This design was run with a modified .lib file in place of the original IHP SG13G2 PDK's. Gate delays, capacitances and power were changed (see the excerpt below), so these are not the results of the original IHP SG13G2. The PDK's .lef, .gds and wire RC files are unchanged.

**config.mk**
```make
export PLATFORM = ihp-sg13g2
export DESIGN_NAME = mmss_timer_ctrl
export DESIGN_NICKNAME = d
export VERILOG_FILES = /design/src/rtl/mmss_pkg.sv /design/src/rtl/bcd_digit_cnt.sv /design/src/rtl/mmss_timer_ctrl.sv
export SDC_FILE = /design/constraint.sdc
export NUM_CORES = 1
export LEC_CHECK = 0
export BUFFER_PORTS_ARGS = -buffer_cell sg13g2_buf_2
export CORE_MARGIN = 20
export CORE_UTILIZATION = 60
export CTS_BUF_LIST = sg13g2_buf_4 sg13g2_buf_8
export DETAILED_ROUTE_END_ITERATION = 16
export LIB_FILES = /design/modified/sg13g2_stdcell_typ_1p20V_25C.lib
export PLACE_DENSITY = 0.86
export SKIP_CTS_REPAIR_TIMING = 1
export SYNTH_ARGS = -nofsm -noshare
export SYNTH_HDL_FRONTEND = slang
export SYNTH_SLANG_ARGS = --single-unit
export TNS_END_PERCENT = 50
```
**constraint.sdc**
```tcl
create_clock -name clk -period 3.84 [get_ports clk]
set_input_delay 0.768 -clock clk [delete_from_list [all_inputs] [get_ports clk]]
set_output_delay 0.768 -clock clk [all_outputs]
set_load 0.01 [all_outputs]
```
**src/rtl/mmss_pkg.sv**
```systemverilog
// Shared constants for the MM:SS timer: state encoding, digit limits, SET digit selectors.
// Latency: n/a (constants and a pure next-digit helper).
// Backpressure: n/a.
package mmss_pkg;

    localparam logic [1:0] ST_IDLE  = 2'b00;
    localparam logic [1:0] ST_RUN   = 2'b01;
    localparam logic [1:0] ST_PAUSE = 2'b10;
    localparam logic [1:0] ST_SET   = 2'b11;

    localparam int ONES_MAX = 9;
    localparam int TENS_MAX = 5;

    localparam logic [1:0] SEL_SEC_ONES = 2'd0;
    localparam logic [1:0] SEL_SEC_TENS = 2'd1;
    localparam logic [1:0] SEL_MIN_ONES = 2'd2;
    localparam logic [1:0] SEL_MIN_TENS = 2'd3;

    // Value a digit will hold after this edge, used to predict the display one cycle ahead.
    function automatic logic [3:0] bcd_next(input logic [3:0] q, input logic inc, input logic [3:0] max);
        if (!inc) return q;
        return (q == max) ? 4'd0 : q + 4'd1;
    endfunction

endpackage

```
**src/rtl/bcd_digit_cnt.sv**
```systemverilog
// Single wrapping digit counter 0..MAX; co flags a wrap on the run-time increment path only.
// Latency: q updates one edge after inc/set_inc; co is combinational.
// Backpressure: none, every increment is accepted.
module bcd_digit_cnt #(
    parameter int MAX = 9,
    parameter int W   = 4
) (
    input  logic         clk,
    input  logic         rst,
    input  logic         clr,
    input  logic         inc,
    input  logic         set_inc,
    output logic [W-1:0] q,
    output logic         co
);

    logic [W-1:0] q_q;
    logic [W-1:0] q_d;
    logic         at_max;

    assign at_max = (q_q == W'(MAX));

    always_comb begin
        q_d = q_q;
        if (clr) begin
            q_d = '0;
        end else if (inc || set_inc) begin
            q_d = at_max ? '0 : q_q + 1'b1;
        end
    end

    always_ff @(posedge clk) begin
        if (rst) begin
            q_q <= '0;
        end else begin
            q_q <= q_d;
        end
    end

    assign q  = q_q;
    assign co = inc && at_max;

endmodule

```
**src/rtl/mmss_timer_ctrl.sv**
```systemverilog
// MM:SS timer controller: FSM, prescaler, single-cycle carry chain, wrap pulses; MMSS_ALARM_EN adds an alarm comparator.
// Latency: display and pulses update on the edge after the tick; state changes one edge after a command pulse.
// Backpressure: none; command pulses that are illegal in the current state are dropped.
module mmss_timer_ctrl
    import mmss_pkg::*;
#(
    parameter int TICK_DIV = 100
) (
    input  logic        clk,
    input  logic        rst,
    input  logic        start,
    input  logic        stop,
    input  logic        clear,
    input  logic        set_en,
    input  logic [1:0]  set_sel,
    input  logic        set_inc,
    output logic [3:0]  sec_ones,
    output logic [2:0]  sec_tens,
    output logic [3:0]  min_ones,
    output logic [2:0]  min_tens,
    output logic        sec_carry,
    output logic        min_wrap,
    output logic        running,
    output logic [1:0]  state
`ifdef MMSS_ALARM_EN
    ,
    input  logic [13:0] alarm_val,
    output logic        alarm
`endif
);

    localparam int PW = (TICK_DIV > 2) ? $clog2(TICK_DIV) : 1;
    localparam logic [PW-1:0] PRESC_MAX = PW'(TICK_DIV - 1);

    logic [1:0]    state_q, state_d;
    logic [PW-1:0] presc_q, presc_d;
    logic          sec_carry_q, min_wrap_q;
    logic          tick, adv, set_act;
    logic          so_co, st_co, mo_co, mt_co;

    assign tick    = (state_q == ST_RUN) && (presc_q == PRESC_MAX);
    // clear beats a same-cycle tick: no advance, no pulses
    assign adv     = tick && !clear;
    assign set_act = (state_q == ST_SET) && set_inc && !clear;

    always_comb begin
        state_d = state_q;
        if (clear) begin
            state_d = ST_IDLE;
        end else begin
            case (state_q)
                ST_IDLE, ST_PAUSE: begin
                    if (set_en)     state_d = ST_SET;
                    else if (start) state_d = ST_RUN;
                end
                ST_RUN:  if (stop)    state_d = ST_PAUSE;
                ST_SET:  if (!set_en) state_d = ST_IDLE;
                default: state_d = ST_IDLE;
            endcase
        end
    end

    // PAUSE keeps the phase so a resume lands on the same sub-second position.
    always_comb begin
        presc_d = presc_q;
        if (clear) begin
            presc_d = '0;
        end else if (state_q == ST_RUN) begin
            presc_d = tick ? '0 : presc_q + 1'b1;
        end else if (state_d == ST_IDLE || state_d == ST_SET) begin
            presc_d = '0;
        end
    end

    always_ff @(posedge clk) begin
        if (rst) begin
            state_q     <= ST_IDLE;
            presc_q     <= '0;
            sec_carry_q <= 1'b0;
            min_wrap_q  <= 1'b0;
        end else begin
            state_q     <= state_d;
            presc_q     <= presc_d;
            sec_carry_q <= st_co;
            min_wrap_q  <= mt_co;
        end
    end

    bcd_digit_cnt #(.MAX(ONES_MAX), .W(4)) u_sec_ones (
        .clk(clk), .rst(rst), .clr(clear), .inc(adv),
        .set_inc(set_act && set_sel == SEL_SEC_ONES), .q(sec_ones), .co(so_co)
    );
    bcd_digit_cnt #(.MAX(TENS_MAX), .W(3)) u_sec_tens (
        .clk(clk), .rst(rst), .clr(clear), .inc(so_co),
        .set_inc(set_act && set_sel == SEL_SEC_TENS), .q(sec_tens), .co(st_co)
    );
    bcd_digit_cnt #(.MAX(ONES_MAX), .W(4)) u_min_ones (
        .clk(clk), .rst(rst), .clr(clear), .inc(st_co),
        .set_inc(set_act && set_sel == SEL_MIN_ONES), .q(min_ones), .co(mo_co)
    );
    bcd_digit_cnt #(.MAX(TENS_MAX), .W(3)) u_min_tens (
        .clk(clk), .rst(rst), .clr(clear), .inc(mo_co),
        .set_inc(set_act && set_sel == SEL_MIN_TENS), .q(min_tens), .co(mt_co)
    );

    assign sec_carry = sec_carry_q;
    assign min_wrap  = min_wrap_q;
    assign running   = (state_q == ST_RUN);
    assign state     = state_q;

`ifdef MMSS_ALARM_EN
    logic       alarm_q;
    logic       alarm_d;
    logic [3:0] so_n, st_n, mo_n, mt_n;

    // Compare against the post-edge display so the pulse lines up with the digits it matches.
    always_comb begin
        so_n    = bcd_next(sec_ones, adv, 4'(ONES_MAX));
        st_n    = bcd_next({1'b0, sec_tens}, so_co, 4'(TENS_MAX));
        mo_n    = bcd_next(min_ones, st_co, 4'(ONES_MAX));
        mt_n    = bcd_next({1'b0, min_tens}, mo_co, 4'(TENS_MAX));
        alarm_d = adv
                  && (so_n == alarm_val[3:0])
                  && (st_n == {1'b0, alarm_val[6:4]})
                  && (mo_n == alarm_val[10:7])
                  && (mt_n == {1'b0, alarm_val[13:11]});
    end

    always_ff @(posedge clk) begin
        if (rst) begin
            alarm_q <= 1'b0;
        end else begin
            alarm_q <= alarm_d;
        end
    end

    assign alarm = alarm_q;
`endif

endmodule
```
**ihp-sg13g2_excerpts/config.mk**
```make
# Excerpt of ihp-sg13g2/config.mk
# A value set with ?= is a default, which the design's own settings replace.
export DONT_USE_CELLS += \
sg13g2_lgcp_1 \
sg13g2_sighold \
sg13g2_slgcp_1 \
sg13g2_dfrbp_2
export CORE_MARGIN ?= 17.5
export PLACE_DENSITY ?= 0.65
export MIN_ROUTING_LAYER    ?= Metal2
export MAX_ROUTING_LAYER    ?= Metal5
```
**ihp-sg13g2_excerpts/tech.lef**
```lef
# Excerpt of ihp-sg13g2/lef/sg13g2_tech.lef
LAYER Metal2
  TYPE ROUTING ;
  DIRECTION VERTICAL ;
  PITCH 0.48 ;
  WIDTH 0.20 ;
END Metal2
LAYER Metal3
  TYPE ROUTING ;
  DIRECTION HORIZONTAL ;
  PITCH 0.42 ;
  WIDTH 0.20 ;
END Metal3
LAYER Metal4
  TYPE ROUTING ;
  DIRECTION VERTICAL ;
  PITCH 0.48 ;
  WIDTH 0.20 ;
END Metal4
LAYER Metal5
  TYPE ROUTING ;
  DIRECTION HORIZONTAL ;
  PITCH 0.42 ;
  WIDTH 0.20 ;
END Metal5
# Excerpt of ihp-sg13g2/lef/sg13g2_stdcell.lef
SITE CoreSite
  CLASS CORE ;
  SIZE 0.48 BY 3.78 ;
END CoreSite
```
**ihp-sg13g2_excerpts/setRC.tcl**
```tcl
# Excerpt of ihp-sg13g2/setRC.tcl
# kohm/um and pF/um, for estimates until the routed wires are extracted.
set_layer_rc -layer Metal2 -resistance 2.53519E-03 -capacitance 1.69121E-04
set_layer_rc -layer Metal3 -resistance 1.54329E-03 -capacitance 1.82832E-04
set_layer_rc -layer Metal4 -resistance 6.31424E-04 -capacitance 1.66454E-04
set_layer_rc -layer Metal5 -resistance 6.84051E-04 -capacitance 8.57431E-05
set_wire_rc -signal -resistance 2.07259E-03 -capacitance 1.73072E-04
set_wire_rc -clock -resistance 2.48603E-03 -capacitance 1.44812E-04
```
**ihp-sg13g2_excerpts/modified/cells.lib**
```liberty
/* modified .lib: these are not the original PDK's values */
/* An excerpt, not the whole library; the values are the modified ones that the flow read. Cells:
   for some kinds of gate, the type with the most instances after synthesis of the first run. Some
   cells of the worst setup path after synthesis of the first run are included. Delay tables are
   given for some arcs of that path, cut to the rows and columns near its slews and loads. Where
   several tables fit an arc's edges, the slowest sets its delay; tables that set no delay on this
   path are left out. The other tables are samples, cut to their first index points. Other cells,
   attributes and tables are omitted. */
/* /design/modified/sg13g2_stdcell_typ_1p20V_25C.lib (modified) */
library (sg13g2_stdcell_typ_1p20V_25C) {
  delay_model : table_lookup;
  capacitive_load_unit (1,pf);
  leakage_power_unit : "1pW";
  time_unit : "1ns";
  voltage_unit : "1V";
  nom_voltage : 1.2;
  power_lut_template (POWER_7x7ds1) {
    variable_1 : input_transition_time;
    variable_2 : total_output_net_capacitance;
  }
  lu_table_template (TIMING_DELAY_7x7ds1) {
    variable_1 : input_net_transition;
    variable_2 : total_output_net_capacitance;
  }
  power_lut_template (passive_POWER_7x1ds1) {
    variable_1 : input_transition_time;
  }
  cell (sg13g2_a21oi_1) {
    area : 9.072;
    cell_leakage_power : 98.4502;
    pin (Y) {
      direction : "output";
      function : "!((A1*A2)+B1)";
      timing () {
        related_pin : "A1";
        timing_sense : negative_unate;
        timing_type : combinational;
        cell_rise (TIMING_DELAY_7x7ds1) {
          index_1 ("0.0186, 0.0966");
          index_2 ("0.001, 0.0234");
          values ( \
            "0.0717726, 0.273416", \
            "0.111151, 0.323078" \
          );
        }
      }
      internal_power () {
        related_pin : "B1";
        rise_power (POWER_7x7ds1) {
          index_1 ("0.0186, 0.0966, 0.174");
          index_2 ("0.001, 0.0234, 0.039");
          values ( \
            "0.00125672, 0.00150747, 0.00148434", \
            "0.00122341, 0.00136801, 0.00139492", \
            "0.00130971, 0.00132511, 0.00135845" \
          );
        }
      }
    }
    pin (A1) {
      direction : "input";
      capacitance : 0.00455102;
    }
    pin (A2) {
      direction : "input";
      capacitance : 0.00460473;
    }
    pin (B1) {
      direction : "input";
      capacitance : 0.00434622;
    }
  }
  cell (sg13g2_and3_1) {
    area : 12.7008;
    cell_leakage_power : 82.1307;
    pin (X) {
      direction : "output";
      function : "(A*B*C)";
      timing () {
        related_pin : "A";
        timing_sense : positive_unate;
        timing_type : combinational;
        cell_rise (TIMING_DELAY_7x7ds1) {
          index_1 ("0.0186, 0.0966");
          index_2 ("0.001, 0.0234");
          values ( \
            "0.102486, 0.188679", \
            "0.138738, 0.225513" \
          );
        }
      }
    }
    pin (A) {
      direction : "input";
      capacitance : 0.00304286;
    }
    pin (B) {
      direction : "input";
      capacitance : 0.00301729;
    }
    pin (C) {
      direction : "input";
      capacitance : 0.00302698;
    }
  }
  cell (sg13g2_buf_1) {
    area : 7.2576;
    cell_leakage_power : 50.7458;
    pin (X) {
      direction : "output";
      function : "A";
      timing () {
        related_pin : "A";
        timing_sense : positive_unate;
        timing_type : combinational;
        cell_rise (TIMING_DELAY_7x7ds1) {
          index_1 ("0.0186, 0.0966, 0.174");
          index_2 ("0.001, 0.0234");
          values ( \
            "0.0675932, 0.156828", \
            "0.112845, 0.20295", \
            "0.141152, 0.232259" \
          );
        }
      }
    }
    pin (A) {
      direction : "input";
      capacitance : 0.00262553;
    }
  }
  cell (sg13g2_dfrbpq_1) {
    area : 48.9888;
    cell_leakage_power : 306.31;
    pin (Q) {
      direction : "output";
      function : "IQ";
      timing () {
        related_pin : "CLK";
        timing_sense : non_unate;
        timing_type : rising_edge;
        cell_rise (TIMING_DELAY_7x7ds1) {
          index_1 ("0.0186, 0.0966, 0.174");
          index_2 ("0.001, 0.0234");
          values ( \
            "0.24541, 0.347843", \
            "0.304396, 0.407732", \
            "0.344697, 0.447843" \
          );
        }
      }
    }
    pin (CLK) {
      direction : "input";
      capacitance : 0.0043207;
      internal_power () {
        rise_power (passive_POWER_7x1ds1) {
          index_1 ("0.0186, 0.0966");
          values ( \
            "0.0058548, 0.00565007" \
          );
        }
      }
    }
    pin (D) {
      direction : "input";
      capacitance : 0.00221461;
    }
    pin (RESET_B) {
      direction : "input";
      capacitance : 0.00793519;
    }
    ff (IQ,IQN) {
      clear : "RESET_B'";
      clocked_on : "CLK";
      next_state : "D";
    }
  }
  cell (sg13g2_inv_1) {
    area : 5.4432;
    cell_leakage_power : 32.7617;
    pin (Y) {
      direction : "output";
      function : "!(A)";
      timing () {
        related_pin : "A";
        timing_sense : negative_unate;
        timing_type : combinational;
        cell_rise (TIMING_DELAY_7x7ds1) {
          index_1 ("0.0186, 0.0966");
          index_2 ("0.001, 0.0234");
          values ( \
            "0.020976, 0.0865948", \
            "0.0406301, 0.129927" \
          );
        }
      }
    }
    pin (A) {
      direction : "input";
      capacitance : 0.00372769;
    }
  }
  cell (sg13g2_mux2_1) {
    area : 18.144;
    cell_leakage_power : 209.388;
    pin (X) {
      direction : "output";
      function : "(!S*A0)+(S*A1)";
      timing () {
        related_pin : "S";
        timing_sense : negative_unate;
        timing_type : combinational;
        when : "(A0 * !A1)";
        cell_fall (TIMING_DELAY_7x7ds1) {
          index_1 ("0.0186, 0.0966, 0.174, 0.3294");
          index_2 ("0.001, 0.0234, 0.039");
          values ( \
            "0.196822, 0.290651, 0.341952", \
            "0.244229, 0.337956, 0.389429", \
            "0.274438, 0.367997, 0.419682", \
            "0.31777, 0.411463, 0.463007" \
          );
        }
      }
    }
    pin (A0) {
      direction : "input";
      capacitance : 0.00308641;
    }
    pin (A1) {
      direction : "input";
      capacitance : 0.00320192;
    }
    pin (S) {
      direction : "input";
      capacitance : 0.00560584;
    }
  }
  cell (sg13g2_nand2_1) {
    area : 7.2576;
    cell_leakage_power : 43.0602;
    pin (Y) {
      direction : "output";
      function : "!(A*B)";
    }
    pin (A) {
      direction : "input";
      capacitance : 0.00303023;
    }
    pin (B) {
      direction : "input";
      capacitance : 0.00312703;
    }
  }
  cell (sg13g2_nand2b_1) {
    area : 9.072;
    pin (Y) {
      direction : "output";
      function : "!(!A_N*B)";
      timing () {
        related_pin : "A_N";
        timing_sense : positive_unate;
        timing_type : combinational;
        cell_fall (TIMING_DELAY_7x7ds1) {
          index_1 ("0.0186, 0.0966");
          index_2 ("0.001, 0.0234");
          values ( \
            "0.0714213, 0.180902", \
            "0.108138, 0.218295" \
          );
        }
      }
    }
    pin (A_N) {
      direction : "input";
      capacitance : 0.00235429;
    }
    pin (B) {
      direction : "input";
      capacitance : 0.00317664;
    }
  }
  cell (sg13g2_nand3_1) {
    area : 9.072;
    pin (Y) {
      direction : "output";
      function : "!(A*B*C)";
      timing () {
        related_pin : "C";
        timing_sense : negative_unate;
        timing_type : combinational;
        cell_fall (TIMING_DELAY_7x7ds1) {
          index_1 ("0.174, 0.3294, 0.6408");
          index_2 ("0.001, 0.0234");
          values ( \
            "0.113873, 0.285209", \
            "0.140504, 0.336789", \
            "0.175251, 0.422222" \
          );
        }
      }
    }
    pin (A) {
      direction : "input";
      capacitance : 0.00302376;
    }
    pin (B) {
      direction : "input";
      capacitance : 0.00315996;
    }
    pin (C) {
      direction : "input";
      capacitance : 0.00312813;
    }
  }
  cell (sg13g2_nor2_1) {
    area : 7.2576;
    cell_leakage_power : 62.1926;
    pin (Y) {
      direction : "output";
      function : "!(A+B)";
    }
    pin (A) {
      direction : "input";
      capacitance : 0.0035576;
    }
    pin (B) {
      direction : "input";
      capacitance : 0.0034153;
    }
  }
  cell (sg13g2_nor4_1) {
    area : 10.8864;
    pin (Y) {
      direction : "output";
      function : "!(A+B+C+D)";
      timing () {
        related_pin : "C";
        timing_sense : negative_unate;
        timing_type : combinational;
        cell_rise (TIMING_DELAY_7x7ds1) {
          index_1 ("0.0186, 0.0966");
          index_2 ("0.001, 0.0234");
          values ( \
            "0.167926, 0.627023", \
            "0.209094, 0.671466" \
          );
        }
      }
    }
    pin (A) {
      direction : "input";
      capacitance : 0.0034945;
    }
    pin (B) {
      direction : "input";
      capacitance : 0.00351351;
    }
    pin (C) {
      direction : "input";
      capacitance : 0.00347763;
    }
    pin (D) {
      direction : "input";
      capacitance : 0.00331413;
    }
  }
  cell (sg13g2_o21ai_1) {
    area : 9.072;
    cell_leakage_power : 110.177;
    pin (Y) {
      direction : "output";
      function : "!((A1+A2)*B1)";
      timing () {
        related_pin : "B1";
        timing_sense : negative_unate;
        timing_type : combinational;
        when : "(!A1 * A2)";
        cell_rise (TIMING_DELAY_7x7ds1) {
          index_1 ("0.0966, 0.174, 0.3294");
          index_2 ("0.001, 0.0234");
          values ( \
            "0.0764878, 0.225302", \
            "0.0956438, 0.280678", \
            "0.122793, 0.369611" \
          );
        }
      }
      internal_power () {
        related_pin : "B1";
        rise_power (POWER_7x7ds1) {
          index_1 ("0.0186, 0.0966");
          index_2 ("0.001, 0.0234, 0.039");
          values ( \
            "0.00101842, 0.00132726, 0.00132267", \
            "0.000926194, 0.00118532, 0.00120876" \
          );
        }
      }
    }
    pin (A1) {
      direction : "input";
      capacitance : 0.00364127;
    }
    pin (A2) {
      direction : "input";
      capacitance : 0.00360785;
    }
    pin (B1) {
      direction : "input";
      capacitance : 0.0034664;
    }
  }
  cell (sg13g2_or3_2) {
    area : 14.5152;
    cell_leakage_power : 105.639;
    pin (X) {
      direction : "output";
      function : "(A+B+C)";
      timing () {
        related_pin : "A";
        timing_sense : positive_unate;
        timing_type : combinational;
        cell_rise (TIMING_DELAY_7x7ds1) {
          index_1 ("0.0186, 0.0966, 0.174");
          index_2 ("0.001, 0.0468");
          values ( \
            "0.0662771, 0.131832", \
            "0.105238, 0.171422", \
            "0.133152, 0.201141" \
          );
        }
      }
    }
    pin (A) {
      direction : "input";
      capacitance : 0.00323211;
    }
    pin (B) {
      direction : "input";
      capacitance : 0.00315192;
    }
    pin (C) {
      direction : "input";
      capacitance : 0.00299589;
    }
  }
  cell (sg13g2_tiehi) {
    area : 7.2576;
    cell_leakage_power : 37.1623;
    pin (L_HI) {
      direction : "output";
      function : "1";
    }
  }
  cell (sg13g2_xnor2_1) {
    area : 14.5152;
    cell_leakage_power : 114.913;
    pin (Y) {
      direction : "output";
      function : "!(A^B)";
      timing () {
        related_pin : "A";
        timing_sense : non_unate;
        timing_type : combinational;
        cell_rise (TIMING_DELAY_7x7ds1) {
          index_1 ("0.0186, 0.0966, 0.174");
          index_2 ("0.001, 0.0234, 0.039");
          values ( \
            "0.0718029, 0.246068, 0.364778", \
            "0.108158, 0.28853, 0.40772", \
            "0.130742, 0.325204, 0.445425" \
          );
        }
      }
    }
    pin (A) {
      direction : "input";
      capacitance : 0.00624019;
    }
    pin (B) {
      direction : "input";
      capacitance : 0.00564802;
    }
  }
}
```
(results with the modified .lib)
* Word level (Yosys, flattened, before mapping)
Index checks and enable logic that the tools add are counted.
** Storage, ports and cells
- Flip-flop bits (word level) :: 25
- Bits of input ports :: 9
- Output and inout bits :: 19
- Logic and storage cells :: 62
** Cells by class
- $add $sub $neg :: 5
- Eq/ne operators :: 12
- Mux-type cells :: 13
- Reductions and logical operators :: 24
** Operators with widths (number)
- 7-bit two-way mux :: 3
- 1-bit logical AND :: 12
- 2-bit equality test (second input constant) :: 5
- 2-bit two-way mux :: 5
- 4-bit by 1-bit adder with 4-bit output (second input constant) :: 2
- 4-bit equality test (second input constant) :: 2
- 4-bit two-way mux :: 2
- 7-bit by 1-bit adder with 7-bit output (second input constant) :: 1
- 7-bit equality test (second input constant) :: 1
- 3-bit by 1-bit adder with 3-bit output (second input constant) :: 2
- 3-bit equality test (second input constant) :: 2
- 2-bit logical NOT :: 3
- 3-bit two-way mux :: 2
- 2-bit one-hot mux with 3 select lines :: 1
- 1-bit logical OR :: 5
- 2-bit by 1-bit equality test with 1-bit output (second input constant) :: 2
- 2-bit OR reduction :: 2
- 2-bit nonzero test :: 1
- 1-bit logical NOT :: 1

* Logic depth before layout (Yosys ltp)
Gate-level depths: netlist of the first run.
- Depth in word-level cells :: 8
- Mapped depth :: 6
- Gate-level depth less buffers :: 5

* Cells and area by module
A second synthesis of the first run with hierarchy kept.
** Second synthesis, totals
- Cells, all modules :: 159
- Area, all modules :: 2549.1 µm²
** By module, submodules not included
- mmss_timer_ctrl :: instances 1, cells an instance 79, area each 1177.5 µm², sequential area each 538.9 µm²
- bcd_digit_cnt at u_min_ones ... :: instances 2, cells an instance 24, area each 400.9 µm², sequential area each 196.0 µm²
- bcd_digit_cnt at u_min_tens ... :: instances 2, cells an instance 16, area each 284.9 µm², sequential area each 147.0 µm²

* Worst setup path before layout of the first run
OpenSTA, ideal clock, no wires.
- Path kind :: input to register
- Start point :: input clear
- End point :: register u_min_ones.q_q[2] (netlist: u_min_ones.q[2])
- Library setup time :: 0.201 ns
- Arrival :: 2.037 ns
- Data required time :: 3.639 ns
- Path slack :: 1.601 ns
- Stages :: 5
- Buffers on the path :: 0
- Path through :: nand2b_1 -> nor4_1 -> nand3_1 -> o21ai_1 -> mux2_1
** On the way
- Word-level cells in the longest chain between the ends :: 5
- Elaborated cells on any way between the ends :: 8
- Those cells by class :: 8 x reduce/logical
** RTL lines
- from (decl) :: line mmss_timer_ctrl.sv:13 : input logic clear,
- 1-bit logical NOT :: line mmss_timer_ctrl.sv:43, mmss_timer_ctrl.sv:44
- 1-bit logical AND :: line mmss_timer_ctrl.sv:43 : assign adv = tick && !clear;
- 1-bit logical AND (2 in a row) :: line bcd_digit_cnt.sv:41 : assign co = inc && at_max;
- 1-bit logical OR :: line bcd_digit_cnt.sv:27 : end else if (inc || set_inc) begin
- to (signal assigned) :: line bcd_digit_cnt.sv:36 : q_q <= q_d;
- to (decl) :: line bcd_digit_cnt.sv:17 : logic [W-1:0] q_q;
Parallel ways exist; a longest one is shown, timed or not.
A chain may end at the register's enable or synchronous reset.

* Worst setup path after layout of the first run
- Start point :: register presc_q[0]
- End point :: register u_sec_tens.q_q[2] (netlist: u_sec_tens.q[2])
** On the way
- Word-level cells in the longest chain between the ends :: 5
** RTL lines
- from (decl) :: line mmss_timer_ctrl.sv:36 : logic [PW-1:0] presc_q, presc_d;
- from (signal assigned) :: line mmss_timer_ctrl.sv:83 : presc_q <= presc_d;
- 7-bit equality test :: line mmss_timer_ctrl.sv:41 : assign tick = (state_q == ST_RUN) && (presc_q == PRESC_MAX);
- 1-bit logical AND :: line mmss_timer_ctrl.sv:41
- 1-bit logical AND :: line mmss_timer_ctrl.sv:43
- 1-bit logical AND :: line bcd_digit_cnt.sv:41
- 1-bit logical OR :: line bcd_digit_cnt.sv:27
- to (signal assigned) :: line bcd_digit_cnt.sv:36
- to (decl) :: line bcd_digit_cnt.sv:17
Every way passes these cells.

* Cells and area after synthesis of the first run, for the excerpt's cell types
** Cells by type
- dfrbpq_1 :: number 25, area 1224.7 µm²
- a21oi_1 :: number 20, area 181.4 µm²
- inv_1 :: number 15, area 81.6 µm²
- nor2_1 :: number 14, area 101.6 µm²
- o21ai_1 :: number 13, area 117.9 µm²
- nand2_1 :: number 9, area 65.3 µm²
- nand3_1 :: number 7, area 63.5 µm²
- nand2b_1 :: number 5, area 45.4 µm²
- mux2_1 :: number 4, area 72.6 µm²
- and3_1 :: number 3, area 38.1 µm²
- nor4_1 :: number 3, area 32.7 µm²
- buf_1 :: number 3, area 21.8 µm²
- or3_2 :: number 2, area 29.0 µm²
- xnor2_1 :: number 1, area 14.5 µm²
- tiehi :: number 1, area 7.3 µm²
- types not in the excerpt (15) :: number 42, area 502.4 µm²
- total :: number 167, area 2599.8 µm²

* Slew, load and delay along the worst setup path after synthesis of the first run
OpenSTA, ideal clock, no wires.
** Launch
- Path kind :: input to register
- Arrival at the input port :: 0.7680 ns
** Arc by arc
- nand2b_1 :: arc A_N -> Y, edge in and out fall -> fall, slew at the input 0.0000 ns, load 0.0106 pF, arc delay 0.1093 ns, output arrival 0.8773 ns
- nor4_1 :: arc C -> Y, edge in and out fall -> rise, slew at the input 0.0843 ns, load 0.0187 pF, arc delay 0.5683 ns, output arrival 1.4456 ns
- nand3_1 :: arc C -> Y, edge in and out rise -> fall, slew at the input 0.6351 ns, load 0.0034 pF, arc delay 0.2006 ns, output arrival 1.6463 ns
- o21ai_1 :: arc B1 -> Y, edge in and out fall -> rise, slew at the input 0.1300 ns, load 0.0057 pF, arc delay 0.1189 ns, output arrival 1.7652 ns
- mux2_1 :: arc S -> X, edge in and out rise -> fall, slew at the input 0.1551 ns, load 0.0022 pF, arc delay 0.2722 ns, output arrival 2.0374 ns
** End of the path
- Arrival :: 2.0374 ns
- Data required time :: 3.6386 ns
- Path slack :: 1.6012 ns

(results with the modified .lib)
==> flow_summary.yaml, run 1 <==
synthesis:
  synth_seq_cells: 25
  synth_ff_type: "dfrbpq_1"
  seq_area_frac_synth_pct: 47.1
  synth_top_area_share_pct: 47.1
  netlist_area_um2: 2600
  yosysWarningCount: 1
  synth_top_area_cell: "dfrbpq_1"
  synth_cells: 167
  ys_types: 30
  synth_area_leaders: "dfrbpq_1 (47%), a21oi_1 (7.0%), o21ai_1 (4.5%), nor2_1 (3.9%), nor3_1 (3.5%)"
  synth.avg_cell_area_um2: 15.6
route:
  ant_nets: 0
  dr.pass1.iters: 4
  drt_iter0_drc: 82
  wirelength_um: 4920
  wl_per_cell_um: 21.7
  vias_per_cell: 5.90
  drc: 0
  vias: 1339
global_route:
  grt_usage_pct: 6.43
  grt_max_degree: 9
  antenna_found_initial: 0
  grt_pass1_vias: 1334
  grt_pass1_wl_um: 8060
  overflow: 0
clock_tree:
  cts_sinks: 25
  cts_root_buf: "buf_4"
  clockBufferDepth: 2
  insertion_delay_ns: 0.29
  path_clk_slew_ns: 0.08
  cts_buffers: 5
  h-tree-depth: 2
  cts_tree: "done"
critical_path:
  startpoint: "presc_q[0]"
  crit_fanout: 8
  r2r_end: "u_sec_tens.q[2]"
  critical_path_class: "reg -> reg"
  cp_slowest_cell: "a22oi_1"
  critPathMaxStageDelay_ns: 0.63
  cp.arrival_ns: 2.69
  startpoint_type: "flip-flop"
  reg2reg_from: "presc_q[0]"
  crit_chain: "nand3b_1 > nor4_2 > a22oi_1 > o21ai_1 > a21oi_1"
  r2r_cells: 5
  end_kind: "flip-flop"
  crit_required_ns: 3.92
  regToRegSetupSlack_ns: 1.23
layout:
  antenna_cells: 0
  areaGrowthSynthToFinish_pct: 20.9
  layout.nets: 235
  final_area_um2: 3140
  fillers: 176
  drive_gt1_share_pct: 18.5
  final_cell_mix: "buf_2 (27), dfrbpq_1 (25), tiehi (25), a21oi_1 (20), inv_1 (15)"
  final_common_cell: "buf_2"
min_path:
  hp-start: "presc_q[6]"
  hold_class: "reg -> reg"
  worstHoldEndpoint: "presc_q[6]"
  min_path_cells: 2
floorplan:
  dieArea_um2: 11200
  die_x_um: 106
  start_util_pct: 65.9
  nWellTaps: 0
  row_count: 16
  coreArea_um2: 3950
  dieHeight_um: 106
  pin_count: 28
pwr:
  p_int_uw: 247
  ir_drop_uv: 1140
  p_leak_uw: 0.0406
  p_per_area_nw_per_um2: 109
  sw_frac_of_total_pct: 27.6
  p_clk_share_pct: 38.5
  combPwrFrac_pct: 6.9
  switchingPower_uw: 94.1
  seqPwrFrac_pct: 54.6
timing:
  worstMarginPinSlew_ns: 0.845
  max-slew-margin-rel_pct: 66.3
  finalSetupTns_ns: 0
  drv_fanout: 0
  setup_ws_ns: 1.23
  slew_violations: 0
  clock.fmax_mhz: 383
  min_period_over_period_pct: 67.9
  fin_crit_ns: 2.61
  grt_setup_unrepaired: "false"
  finalSetupViolations: 0
  fin_skew_ns: 0.00287
  hold_violations: 0
run_status:
  status: "finished, final reports clean"
placed_design:
  dpl_cell_area_um2: 3030
  place_hpwl_um: 3990
  pre_cts_ws_ns: 1.18
  port_buffers: 27
  gp_congestion: 0.513
job:
  drv_cap: 0
[cell usage after synthesis (3+ instances only)]
master    instances
buf_1             3
nor3_1           10
inv_1            15
a221oi_1          3
and3_1            3
a21oi_1          20
mux2_1            4
nand3_1           7
dfrbpq_1         25
nor4_1            3
o21ai_1          13
a22oi_1           5
nor4_2            3
nor2b_1           4
nand3b_1          3
nor2_1           14
nand2b_1          5
nand2_1           9
[worst max-delay path, delay by kind of cell (launching register included)]
| kind | cells | cell delay, ns |
|---|---|---|
| AOI/OAI and AO/OA | 3 | 1.14 |
| and+or+nand+nor | 2 | 0.82 |
| DFF | 1 | 0.43 |
[registers in the layout, summed over array words and instances (netlist names)]
name          flops
min_wrap          1
presc_q           7
sec_carry         1
state             2
u_min_ones.q      4
u_min_tens.q      3
u_sec_ones.q      4
u_sec_tens.q      3
[layout make-up]
| class | count | area (µm²) | area share, % |
|---|---|---|---|
| sequential | 25 | 1220 | 39.0 |
| multi-input combinational | 123 | 1260 | 40.2 |
| inverter | 15 | 81.6 | 2.60 |
| clock buffer | 8 | 116 | 3.70 |
| timing repair buffer | 31 | 274 | 8.72 |
| tie | 25 | 181 | 5.77 |
[per-layer routing]
layer   global-route usage [%]  vias to the layer above  wire length (µm)
Metal5                       0                        -                 0
Metal4                   0.310                        0               168
Metal3                    9.72                       32              2190
Metal2                    16.6                      590              2560
Metal1                       -                      717                 -
[stage by stage]
step | hold WS (ns) | std cells | util [%] | power (µW)
3_5_place_dp | 0.551 | 219 | 76.7 | 214
6_report | 0.580 | 227 | 79.6 | 342
2_1_floorplan | 0.495 | 191 | - | 205
3_3_place_gp | 0.525 | 219 | 76.7 | 213
4_1_cts | 0.582 | 227 | 79.6 | 343
5_1_grt | 0.620 | 227 | 79.6 | 357
[worst max-delay path by stage]
stage | to | slack [ns]
after detailed placement | u_sec_tens.q[2] | 1.18
after floorplan | u_min_ones.q[2] | 1.60
after global routing | u_sec_ones.q[2] | 0.95
after CTS | u_sec_tens.q[2] | 1.25
final | u_sec_tens.q[2] | 1.23
after global placement | u_min_ones.q[2] | 1.21
[power groups by stage]
stage                     Clock, µW  Sequential [µW]  Combinational (µW)
after global placement            0              191                22.2
final                           132              187                23.4
after global routing            144              186                26.3
after floorplan                   0              191                14.0
after CTS                       133              186                23.0
after detailed placement          0              191                23.0
[kinds of logic (layout without fill, tap and decap cells)]
group / Yosys count / in the layout / synth area share (%)
buffers and inverters: 18 / 54 / 3.98
other: 1 / 25 / 0.279
AND/OR/NAND/NOR: 74 / 74 / 28.3
XOR/XNOR: 1 / 1 / 0.558
AO/OA/AOI/OAI: 43 / 43 / 16.3
multiplexers: 5 / 5 / 3.56
flip-flops: 25 / 25 / 47.1
(Power assumes the default switching activity.)
==> inputs of run 2 (changes only) <==
Settings changed: CORE_UTILIZATION 60 to 57, PLACE_DENSITY 0.86 to 0.82.
Clock period 3.84 ns to 2.75 ns, I/O delays scaled along.
(results with the modified .lib)
==> run 2 against run 1 <==
Compared with the run above: register-to-register slack worse by 0.90 ns; core utilization is 6.5 points lower; final area is 0.46% higher; clock skew is 0.0034 ns higher; first-iteration DRC count is 24% higher; hold slack worse by 0.095 ns; largest cell class unchanged; non-clock buffer count is 2 higher; fmax is 7.7% higher; sequential share of layout area is 0.18 points lower.
==> flow_summary.yaml, run 2 (synthesis results as in run 1) <==
run_status:
  status: "finished, final reports clean"
timing:
  whs_ns: 0.486
  finalSetupViolations: 0
  drv_fanout: 0
  max-slew-margin-rel_pct: 74.2
  clock.fmax_mhz: 413
  grt_setup_unrepaired: "false"
  finalSetupTns_ns: 0
  min_period_over_period_pct: 88.1
  fin_crit_ns: 2.42
  fin_skew_ns: 0.00628
  slew_violations: 0
  worstMarginPinSlew_ns: 0.647
  hold_violations: 0
layout:
  final_common_cell: "buf_2"
  layout.nets: 237
  areaGrowthSynthToFinish_pct: 21.4
  finalCoreUtilization_pct: 73.1
  fillers: 214
  top_register: "presc_q"
  fin_cells: 229
  drive_gt1_share_pct: 18.3
  largest_reg_flops: 7
  antenna_cells: 0
  final_cell_mix: "buf_2 (27), dfrbpq_1 (25), tiehi (25), a21oi_1 (20), inv_1 (15)"
critical_path:
  cp.arrival_ns: 2.50
  r2r_cells: 5
  crit_fanout: 7
  startpoint_type: "flip-flop"
  crit_required_ns: 2.82
  startpoint: "presc_q[0]"
  reg2reg_from: "presc_q[0]"
  regToRegSetupSlack_ns: 0.33
  r2r_end: "u_sec_tens.q[2]"
  end_kind: "flip-flop"
  critical_path_class: "reg -> reg"
global_route:
  grt_pass1_vias: 1320
  antenna_found_initial: 0
  grt_usage_pct: 6.61
  overflow: 0
  grt_max_degree: 9
  grt_pass1_wl_um: 8070
placed_design:
  port_buffers: 27
  place_hpwl_um: 4230
  placed_cells: 221
  gp_congestion: 0.514
pwr:
  p_per_area_nw_per_um2: 151
  p_leak_uw: 0.0536
  ir_drop_uv: 965
  p_total_uw: 477
route:
  vias: 1374
  drc: 0
  dr.pass1.iters: 4
  wl_metal3_um: 2200
  drt_iter0_drc: 102
  ant_nets: 0
  wl_per_cell_um: 22.9
  vias_per_cell: 6.00
  wirelength_um: 5250
  wl_metal2_um: 2720
  wl_metal4_um: 330
min_path:
  hp-start: "rst"
  hold_class: "in -> reg"
  worstHoldEndpoint: "sec_carry"
  min_path_cells: 2
floorplan:
  die_x_um: 108
  start_util_pct: 60.2
  nWellTaps: 0
  dieArea_um2: 11600
  row_count: 17
  pin_count: 28
  dieHeight_um: 108
  coreArea_um2: 4320
clock_tree:
  insertion_delay_ns: 0.29
  cts_root_buf: "buf_4"
  clockBufferDepth: 2
  cts_buffers: 5
  cts_tree: "done"
  cts_sinks: 25
  h-tree-depth: 2
  path_clk_slew_ns: 0.08
job:
  drv_cap: 0
==> run 2: cell types whose count changed in the layout (fill, tap and decap cells not counted), sizes merged <==
cell,previous run,this run
buf,39,41
==> run 2: per-stage QoR <==
step | worst slack, ns | cell area (µm²)
6_report | 0.328 | 3160
5_1_grt | 0.127 | 3160
4_1_cts | 0.358 | 3160
3_5_place_dp | 0.239 | 3040
3_3_place_gp | 0.456 | 3040
2_1_floorplan | 0.660 | 2770
==> run 2: per-layer routing <==
layer	GRT usage (%)	vias to the layer above	share of wire (%)
Metal1	-	716	-
Metal2	17.3	609	52
Metal3	9.69	49	42
Metal4	0.433	0	6.3
Metal5	0	-	0
==> run 2: area by class of cell <==
type / instances / area [µm²] / share of cell area [%]
clock buffers: 8 / 116 / 3.68
repair buffers: 33 / 288 / 9.14
multi-input cells: 123 / 1260 / 40.1
flip-flops and latches: 25 / 1220 / 38.8
inverters: 15 / 81.6 / 2.59
tie cells: 25 / 181 / 5.75
==> run 2: worst max-delay path, stage by stage, from the launching register on <==
cell and delay, ns:
dfrbpq_1 0.43, nand3b_1 0.21, nor4_2 0.50, a22oi_1 0.54, o21ai_1 0.33, a21oi_1 0.19
==> run 2: worst max-delay path by stage <==
| stage | endpoint | slack, ns | cells past startpoint |
|---|---|---|---|
| 2_1_floorplan | u_sec_tens.q[1] | 0.66 | 5 |
| 3_3_place_gp | u_sec_tens.q[1] | 0.46 | 6 |
| 3_5_place_dp | u_sec_tens.q[2] | 0.24 | 6 |
| 4_1_cts | u_sec_tens.q[2] | 0.36 | 5 |
| 5_1_grt | u_sec_tens.q[2] | 0.13 | 5 |
| 6_report | u_sec_tens.q[2] | 0.33 | 5 |
==> run 2: where the power goes <==
group          switching (µW)  internal [µW]
clock network             104           79.8
logic                    25.8           7.12
registers                2.14            258
==> inputs of run 3 (changes only) <==
Settings changed: MAX_ROUTING_LAYER set to Metal4, REMOVE_ABC_BUFFERS set to 1, SETUP_SLACK_MARGIN set to 0.4.
(results with the modified .lib)
==> run 3 against run 2 <==
Compared with the run above: final cell count grew 1.3%; sequential cell count is the same; clock skew shrank 0.0038 ns; core utilization grew 0.55 points; first-iteration DRC count grew 8.8%; register-to-register slack gained 0.17 ns; critical endpoint is now u_min_ones.q[1]; largest cell class unchanged; largest power group unchanged; highest routed layer unchanged.
==> flow_summary.yaml, run 3 (synthesis results as in run 1) <==
layout:
  fin_cells: 232
  final_common_cell: "buf_2"
  areaGrowthSynthToFinish_pct: 22.3
  largest_reg_flops: 7
  finalCoreUtilization_pct: 73.7
  layout.nets: 240
  final_cell_mix: "buf_2 (28), dfrbpq_1 (25), tiehi (25), a21oi_1 (20), inv_1 (15)"
  drive_gt1_share_pct: 18.5
  top_register: "presc_q"
  fillers: 204
  antenna_cells: 0
run_status:
  status: "finished, final reports clean"
global_route:
  grt_pass1_wl_um: 7860
  grt_pass1_vias: 1365
  antenna_found_initial: 0
  grt_usage_pct: 8.71
  overflow: 0
  grt_max_degree: 9
floorplan:
  dieArea_um2: 11600
  start_util_pct: 60.2
  nWellTaps: 0
  dieHeight_um: 108
  pin_count: 28
  die_x_um: 108
  row_count: 17
  coreArea_um2: 4320
critical_path:
  critPathMaxStageDelay_ns: 0.48
  critical_path_class: "reg -> reg"
  startpoint_type: "flip-flop"
  crit_required_ns: 2.86
  end_kind: "flip-flop"
  cp.arrival_ns: 2.36
  crit_chain: "nand3b_1 > nor4_2 > buf_1 > and3_1 > o21ai_1 > mux2_1"
  crit_fanout: 7
  cp_slowest_cell: "nor4_2"
clock_tree:
  cts_buffers: 5
  clockBufferDepth: 2
  cts_sinks: 25
  path_clk_slew_ns: 0.08
  insertion_delay_ns: 0.30
  cts_tree: "done"
  cts_root_buf: "buf_4"
  h-tree-depth: 2
route:
  vias: 1346
  drt_iter0_drc: 111
  wl_per_cell_um: 21.0
  dr.pass1.iters: 4
  vias_per_cell: 5.80
  drc: 0
  ant_nets: 0
  wirelength_um: 4870
timing:
  worstMarginPinSlew_ns: 0.685
  drv_fanout: 0
  fin_crit_ns: 2.25
  finalSetupViolations: 0
  clock.fmax_mhz: 445
  finalSetupTns_ns: 0
  min_period_over_period_pct: 81.8
  hold_violations: 0
  slew_violations: 0
  max-slew-margin-rel_pct: 72.7
  whs_ns: 0.472
  grt_setup_unrepaired: "true"
  fin_skew_ns: 0.00248
placed_design:
  place_hpwl_um: 3820
  gp_congestion: 0.606
  port_buffers: 27
  placed_cells: 222
pwr:
  ir_drop_uv: 1690
  p_leak_uw: 0.0533
  p_per_area_nw_per_um2: 151
min_path:
  hold_class: "in -> reg"
job:
  drv_cap: 0
run 3: area by class of cell:
type	instances	area, µm²	area share [%]
tie	25	181	5.70
clock buffer	8	116	3.65
sequential	25	1220	38.5
timing repair buffer	36	312	9.81
multi-input combinational	123	1260	39.8
inverter	15	81.6	2.57
run 3: final timing paths:
kind	start	depth (start not counted)	slack (ns)	end
max	presc_q[0]	6	0.50	u_min_ones.q[1]
min	rst	2	0.47	sec_carry
max reg2reg	presc_q[0]	6	0.50	u_min_ones.q[1]
min reg2reg	u_min_tens.q[2]	2	0.57	min_wrap
run 3: metrics by stage:
stage	cell area [µm²]	power (µW)	worst slack (ns)
after floorplan	2750	285	0.568
after global placement	3050	298	0.472
after detailed placement	3050	299	0.319
after CTS	3160	485	0.385
after global routing	3180	503	0.325
final	3180	480	0.501
run 3: critical path: cells and delay by family, from the launching register on:
kind,cells,cell delay (ns)
multiplexers,1,0.25
buffers and inverters,1,0.26
flip-flops,1,0.43
AO/OA/AOI/OAI,1,0.19
AND/OR/NAND/NOR,3,0.92
run 3: power breakdown:
| group | total (µW) | internal, µW | switching, µW |
|---|---|---|---|
| Combinational | 32.9 | 7.28 | 25.6 |
| Clock | 186 | 79.8 | 106 |
| Sequential | 260 | 258 | 2.07 |
| Total | 480 | 345 | 134 |
run 3: routing by layer:
layer	share of wire, %	vias up	GRT usage [%]	routed length [µm]
Metal1	-	721	-	-
Metal4	3.4	0	0	167
Metal2	54	599	16.8	2630
Metal3	42	26	9.17	2070
Metal5	0	-	-	0
